<file path="src/rtl/imem_load_ctrl.sv">
// Program-memory port arbiter: CPU fetch in RUN, UART byte-stream loader in LOAD.
// Optional load checksum on ld_sum when IMEM_CHECKSUM_EN is defined.
module imem_load_ctrl #(
   parameter int ADDR_W = 14
) (
   input  logic              clk,
   input  logic              rst_n,
   input  logic [31:0]       PC,
   output logic [31:0]       Instruction,
   output logic              cpu_stall,
   input  logic              ld_start,
   input  logic              ld_stop,
   input  logic              rx_valid,
   input  logic [7:0]        rx_data,
   output logic              ld_err,
   output logic [31:0]       ld_sum,
   output logic [ADDR_W-1:0] ram_addr,
   output logic [31:0]       ram_din,
   output logic              ram_we,
   input  logic [31:0]       ram_dout
);

   typedef enum logic [1:0] {S_RUN, S_LOAD, S_FLUSH, S_RESUME} state_t;

   state_t            state_q, state_d;
   logic              boot_q, boot_d;
   logic [1:0]        bidx_q, bidx_d;
   logic [31:0]       buf_q, buf_d;
   logic [ADDR_W-1:0] wcnt_q, wcnt_d;
   logic              full_q, full_d;
   logic              we_q, we_d;
   logic [ADDR_W-1:0] waddr_q, waddr_d;
   logic [31:0]       din_q, din_d;
   logic              err_q, err_d;
   logic [31:0]       word_s;
   logic              emit_s;
   logic              emit_wr_s;
   logic              clr_s;
   logic              unused_pc_s;

   always_comb begin
      state_d   = state_q;
      boot_d    = 1'b0;
      bidx_d    = bidx_q;
      buf_d     = buf_q;
      wcnt_d    = wcnt_q;
      full_d    = full_q;
      we_d      = 1'b0;
      waddr_d   = waddr_q;
      din_d     = din_q;
      err_d     = err_q;
      word_s    = buf_q;
      emit_s    = 1'b0;
      emit_wr_s = 1'b0;
      clr_s     = 1'b0;
      case (state_q)
         S_RUN: begin
            if (ld_start) begin
               state_d = S_LOAD;
               clr_s   = 1'b1;
               bidx_d  = 2'd0;
               buf_d   = 32'd0;
               wcnt_d  = {ADDR_W{1'b0}};
               full_d  = 1'b0;
               err_d   = 1'b0;
            end else begin
               state_d = S_RUN;
            end
         end
         S_LOAD: begin
            if (rx_valid) begin
               word_s[{bidx_q, 3'b000} +: 8] = rx_data;
               bidx_d = bidx_q + 2'd1;
               buf_d  = word_s;
               if (bidx_q == 2'd3) begin
                  emit_s = 1'b1;
               end else begin
                  emit_s = 1'b0;
               end
            end else begin
               emit_s = 1'b0;
            end
            // A stop with a partly filled buffer emits the zero-padded word now,
            // so its write lands in the FLUSH cycle.
            if (ld_stop) begin
               state_d = S_FLUSH;
               if (bidx_d != 2'd0) begin
                  emit_s = 1'b1;
               end else begin
                  emit_s = emit_s;
               end
            end else begin
               state_d = S_LOAD;
            end
            if (emit_s || ld_stop) begin
               buf_d  = 32'd0;
               bidx_d = ld_stop ? 2'd0 : bidx_d;
            end else begin
               buf_d  = buf_d;
            end
            if (emit_s) begin
               if (!full_q) begin
                  emit_wr_s = 1'b1;
                  we_d      = 1'b1;
                  waddr_d   = wcnt_q;
                  din_d     = word_s;
                  if (wcnt_q == {ADDR_W{1'b1}}) begin
                     full_d = 1'b1;
                  end else begin
                     wcnt_d = wcnt_q + {{(ADDR_W-1){1'b0}}, 1'b1};
                  end
               end else begin
                  err_d = 1'b1;
               end
            end else begin
               we_d = 1'b0;
            end
         end
         S_FLUSH:  state_d = S_RESUME;
         S_RESUME: state_d = S_RUN;
         default:  state_d = S_RUN;
      endcase
   end

   always_ff @(posedge clk) begin
      if (!rst_n) begin
         state_q <= S_RUN;
         boot_q  <= 1'b1;
         bidx_q  <= 2'd0;
         buf_q   <= 32'd0;
         wcnt_q  <= {ADDR_W{1'b0}};
         full_q  <= 1'b0;
         we_q    <= 1'b0;
         waddr_q <= {ADDR_W{1'b0}};
         din_q   <= 32'd0;
         err_q   <= 1'b0;
      end else begin
         state_q <= state_d;
         boot_q  <= boot_d;
         bidx_q  <= bidx_d;
         buf_q   <= buf_d;
         wcnt_q  <= wcnt_d;
         full_q  <= full_d;
         we_q    <= we_d;
         waddr_q <= waddr_d;
         din_q   <= din_d;
         err_q   <= err_d;
      end
   end

`ifdef IMEM_CHECKSUM_EN
   logic [31:0] sum_q, sum_d;

   always_comb begin
      sum_d = sum_q;
      if (clr_s) begin
         sum_d = 32'd0;
      end else if (emit_wr_s) begin
         sum_d = sum_q + word_s;
      end else begin
         sum_d = sum_q;
      end
   end

   always_ff @(posedge clk) begin
      if (!rst_n) begin
         sum_q <= 32'd0;
      end else begin
         sum_q <= sum_d;
      end
   end

   assign ld_sum = sum_q;
`else
   logic unused_sum_s;
   assign unused_sum_s = clr_s ^ emit_wr_s;
   assign ld_sum = 32'd0;
`endif

   // Write cycles steer the port to the loader; otherwise the PC word address is presented.
   assign ram_addr    = we_q ? waddr_q : PC[ADDR_W+1:2];
   assign ram_we      = we_q;
   assign ram_din     = din_q;
   assign ld_err      = err_q;
   assign cpu_stall   = (state_q != S_RUN) || boot_q;
   assign Instruction = (state_q == S_RUN) ? ram_dout : 32'd0;
   assign unused_pc_s = ^{PC[31:ADDR_W+2], PC[1:0]};

endmodule

</file>
<file path="config.mk">
export PLATFORM = asap7
export DESIGN_NAME = imem_load_ctrl
export DESIGN_NICKNAME = d
export VERILOG_FILES = /design/src/rtl/imem_load_ctrl.sv
export SDC_FILE = /design/constraint.sdc
export NUM_CORES = 1
export LEC_CHECK = 0
export ABC_AREA = 1
export BUFFER_PORTS_ARGS = -buffer_cell BUFx2_ASAP7_75t_R
export CORE_MARGIN = 3
export CORE_UTILIZATION = 57
export CORNER = WC
export DETAILED_ROUTE_END_ITERATION = 10
export PLACE_DENSITY = 0.95
export SKIP_LAST_GASP = 1
export SYNTH_ARGS = -nofsm -noshare
export SYNTH_HDL_FRONTEND = slang
export SYNTH_SLANG_ARGS = --single-unit
</file>
<file path="constraint.sdc">
# times in ps, capacitances in fF
create_clock -name clk -period 680 [get_ports clk]
set_input_delay 68 -clock clk [delete_from_list [all_inputs] [get_ports clk]]
set_output_delay 68 -clock clk [all_outputs]
set_load 0.5 [all_outputs]
</file>
Word level (Yosys, flattened, before mapping)
Index checks and enable logic that the tools add are counted.
W data, S select, Z words.
{"block": "totals", "register_bits": 100, "output_inout_bits": 113, "wordCells": 74}
{"block": "op_classes", "n_addsub": 3, "n_eq_ne": 10, "n_shift": 2, "n_mux": 36, "bitwise": 1, "n_reduce_logical": 12}
{"operator": "$mux W32", "count": 4}
{"operator": "$mux W14", "count": 5}
{"operator": "$pmux W32 S2", "count": 1}
{"operator": "$bwmux W32", "count": 1}
{"operator": "$shift A8 B7 Y32 const A", "count": 1}
{"operator": "$shiftx A8 B7 Y32", "count": 1}
{"operator": "$pmux W14 S2", "count": 1}
{"operator": "$add A14 B1 Y14 const B", "count": 1}
{"operator": "$eq A14 B14 Y1 const B", "count": 1}
{"operator": "$mux W1", "count": 14}
{"operator": "$mux W2", "count": 6}
{"operator": "$ne A2 B2 Y1 const B", "count": 5}
{"operator": "$reduce_and A3 Y1", "count": 3}
{"operator": "$pmux W2 S4", "count": 1}
{"operator": "$neg A5 Y7", "count": 1}
{"operator": "$eq A2 B2 Y1 const B", "count": 3}
{"operator": "$reduce_bool A2 Y1", "count": 3}
{"operator": "$reduce_and A5 Y1", "count": 1}
{"operator": "$pmux W1 S2", "count": 2}
{"operator": "$pmux W2 S2", "count": 1}
{"operator": "$reduce_and A4 Y1", "count": 1}
{"operator": "$add A2 B1 Y2 const B", "count": 1}
{"operator": "$eq A2 B1 Y1 const B", "count": 1}
{"operator": "$logic_not A2 Y1", "count": 1}
{"operator": "other kinds (3)", "count": 4}

Longest topological paths before layout
{"block": "logic_depth", "word_depth": 10, "ltp_mapped": 9}

Least setup slack after synthesis
No wires, ideal clock.
{"block": "synth_path", "kind": "register to register", "from": "reg wcnt_q[0]", "to": "reg wcnt_q[11]", "setup_time_ps": 29.3, "arrival_time_ps": 416.6, "required_ps": 650.7, "slack_ps": 234.0, "path_stages_with_launch": 10, "path_buffers": 1, "cell_sequence": "DFFHQNx1 -> NOR2x2 -> NAND2x2 -> NOR2x2 -> NAND3x2 -> NOR2x2 -> NOR2x2 -> BUFx12f -> AOI21x1 -> NOR2x2"}
{"block": "synth_between", "elab_chain_cells": 5}
{"item": "start, declared", "line": "29", "text": "logic [ADDR_W-1:0] wcnt_q, wcnt_d;"}
{"item": "start signal, assigned", "line": "131", "text": "wcnt_q <= {ADDR_W{1'b0}};"}
{"item": "start signal, assigned", "line": "142", "text": "wcnt_q <= wcnt_d;"}
{"item": "$add A14 B1 Y14", "line": "110", "text": "wcnt_d = wcnt_q + {{(ADDR_W-1){1'b0}}, 1'b1};"}
{"item": "$mux W14", "line": "107", "text": "if (wcnt_q == {ADDR_W{1'b1}}) begin"}
{"item": "$mux W14", "line": "102", "text": "if (!full_q) begin"}
{"item": "$mux W14", "line": "101", "text": "if (emit_s) begin"}
{"item": "$pmux W14 S2", "line": "56", "text": "case (state_q)"}
Several ways; a longest one is shown, not always the timed one. The select of a mux whose other input is x is not followed.
A chain may end at the register's enable or synchronous reset.

Worst setup path after layout
{"block": "layout_path", "from": "reg wcnt_q[0]", "to": "reg wcnt_q[6]"}
The elaborated chain is that of the path after synthesis.

==> impl_metrics.yaml <==
clocking:
  clk_pin_slew_ps: 41
  htree_num_levels: 3
  cts_tree: "built"
  cts_sinks: 100
  cts-resized-gates: 0
  cts-root-buf: "BUFx4"
  cts-buffers-inserted: 9
  clockBufferDepth: 2
  clock_latency_ps: 96
  cts_hold_buf: 0
  postCtsSetupBuffers: 0
worst_setup_path:
  ff2ff_path_depth: 8
  cp.arrival_ps: 577
  crit_slowest_cell: "DFFHQNx1"
  critPathBufInv: 0
  r2r_start: "wcnt_q[0]$_SDFFE_PN0P_"
  startpoint_type: "flip-flop"
  timing.critical_path.required_ps: 753
  worstSetupPathType: "reg -> reg"
  critPathCaptureType: "flip-flop"
  cpLargestDelayFamily: "simple AND/OR/NAND/NOR gates"
  r2r-end: "wcnt_q[6]$_SDFFE_PN0P_"
  cp_max_fo: 12
  path_common_cell: "NOR2x2"
  critPathMaxStageDelay_ps: 113
  rrSetupSlack_ps: 177
  crit_path_cell_trace: "NOR2x2 -> NAND2x2 -> NOR2x2 -> NAND3x2 -> NOR2x2 -> NOR2x2 -> NOR2x1 -> NOR2x1"
routing:
  dr.pass1.iters: 4
  routed_wl_um: 1900
  vias: 5938
  wl_per_cell_um: 2.13
  viasPerCell: 6.66
  drcViolationCount: 0
  drt_iter0_drc: 121
  detail-route-antenna-nets: 0
layout:
  fin_util: 0.668
  layout_common_cells: "BUFx2, DFFHQNx1, INVx1"
  layout_commonest_cell: "BUFx2"
  final-instance-count-excl-fill: 892
  drive_above_1_share: 0.351
  diodes: 0
  fin_nets: 878
  area_delta_synth_final_pct: 13.2
sta:
  relSlewSlack: 0.152
  fin_skew_ps: 7.55
  min_period_ps: 503
  setup_ws_ps: 177
  rsz0062_at_grt: "false"
  fmax_mhz: 1990
  hold_viol: 0
  holdWs_ps: 37.2
  maxSlewViolCount: 0
  setup_violations: 0
  worst_pin_slew_ps: 272
  setup_tns_ps: 0
  fin_crit_sh: 0.740
power:
  p_per_area_nw_per_um2: 3290
  p_leak_uw: 1.15
  ir_drop_v: 0.00162
placed_design:
  dp_cells: 876
  dpl_worst_slack_ps: 187
  gp_congestion: 0.564
  hpwl_um: 1500
  io_buffers: 139
status:
  outcome: "completed"
synth:
  ys_ff_latch: 100
  syn_area_sq_um: 81.8
  synth_warnings: 1
  synth_cell_types: 32
  syn_inst: 692
  seq_area_frac_synth: 0.357
  syn_area_per_cell_sq_um: 0.118
floorplan:
  die_x_um: 18.0
  fp.dieArea_sq_um: 323
  io_pins: 190
  core_sq_um: 139
  start_util: 0.590
  die_h_um: 18.0
  placementRows: 43
hold_path:
  min_to: "bidx_q[0]$_SDFFE_PN0P_"
  hold_depth: 3
  hold_class: "in -> reg"
  min_from: "rx_valid"
global_routing:
  grt_pass1_wl_um: 2870
  first_global_vias: 5483
  grt_max_degree: 57
  grtUsageTotal: 0.0688
  overflow: 0
job:
  cap_violations: 0
## sequential cells by signal, indices dropped and copies added (netlist names), 2 cells and up
| signal | count |
|---|---|
| bidx_q | 2 |
| buf_q | 32 |
| ram_din | 32 |
| state_q | 2 |
| waddr_q | 14 |
| wcnt_q | 14 |
## cell families after synthesis
logic type / Yosys count / synth area share
AND/OR/NAND/NOR: 209 / 0.238
XOR/XNOR: 2 / 0.00392
other: 1 / 0.000535
AO/OA/AOI/OAI: 217 / 0.281
buffers and inverters: 163 / 0.120
flip-flops: 100 / 0.357
## per-stage QoR
stage / power [uW] / instance area (sq um)
after floorplan: 200 / 83.1
after global placement: 214 / 90.2
after detailed placement: 214 / 90.2
after CTS: 305 / 92.6
after global routing: 313 / 92.6
final: 304 / 92.6
## cell type report
type | count | area (sq um)
Clock buffer | 16 | 2.36
Fill cell | 666 | 46.0
Inverter | 85 | 3.81
Multi-Input combinational cell | 428 | 42.7
Sequential cell | 100 | 29.2
Tap cell | 86 | 2.51
Tie cell | 32 | 1.40
Timing Repair Buffer | 145 | 10.6
## cell usage after synthesis (all sizes together)
master	count	area, sq um
NAND3	4	0.904
DFFHQN	100	29.2
AOI211	2	0.350
AND3	39	3.41
OAI22	3	0.437
TIELO	1	0.0437
NOR3	2	0.321
INV	85	3.79
NAND2	55	4.87
OAI21	21	2.45
OR3	1	0.0875
OR2	1	0.0875
OA21	72	7.35
NOR2	78	7.17
XOR2	2	0.321
AOI21	48	5.60
AND2	26	2.27
AO21	58	5.09
AND4	2	0.219
OR4	1	0.117
OA211	2	0.233
BUF	78	6.07
AO22	11	1.44
## tightest hold or removal path, stage by stage
cell and delay [ps]:
BUFx2 34, AO21x1 33, AND3x1 22
## power breakdown
group	internal, uW	switching, uW
clock	52.6	43.6
sequential	143	3.84
combinational	27.2	32.6
## worst max-delay path by stage
stage                           startpoint  depth (start not counted)                       to
floorplan           wcnt_q[0]$_SDFFE_PN0P_                          9  wcnt_q[11]$_SDFFE_PN0P_
global placement    wcnt_q[0]$_SDFFE_PN0P_                          8   wcnt_q[6]$_SDFFE_PN0P_
finish              wcnt_q[0]$_SDFFE_PN0P_                          8   wcnt_q[6]$_SDFFE_PN0P_
CTS                 wcnt_q[0]$_SDFFE_PN0P_                          8   wcnt_q[6]$_SDFFE_PN0P_
global route        bidx_q[0]$_SDFFE_PN0P_                          7   wcnt_q[0]$_SDFFE_PN0P_
detailed placement  wcnt_q[0]$_SDFFE_PN0P_                          8   wcnt_q[6]$_SDFFE_PN0P_
## per-layer routing
| metal | track usage | wire (um) | vias to the layer above |
|---|---|---|---|
| M3 | 0.121 | 767 | 393 |
| M6 | 0 | 0 | 0 |
| M5 | 0.0246 | 107 | 4 |
| M7 | 0 | 0 | - |
| M2 | 0.147 | 677 | 3072 |
| M1 | - | - | 2386 |
| M4 | 0.0467 | 345 | 83 |
(Power assumes the default switching activity.)
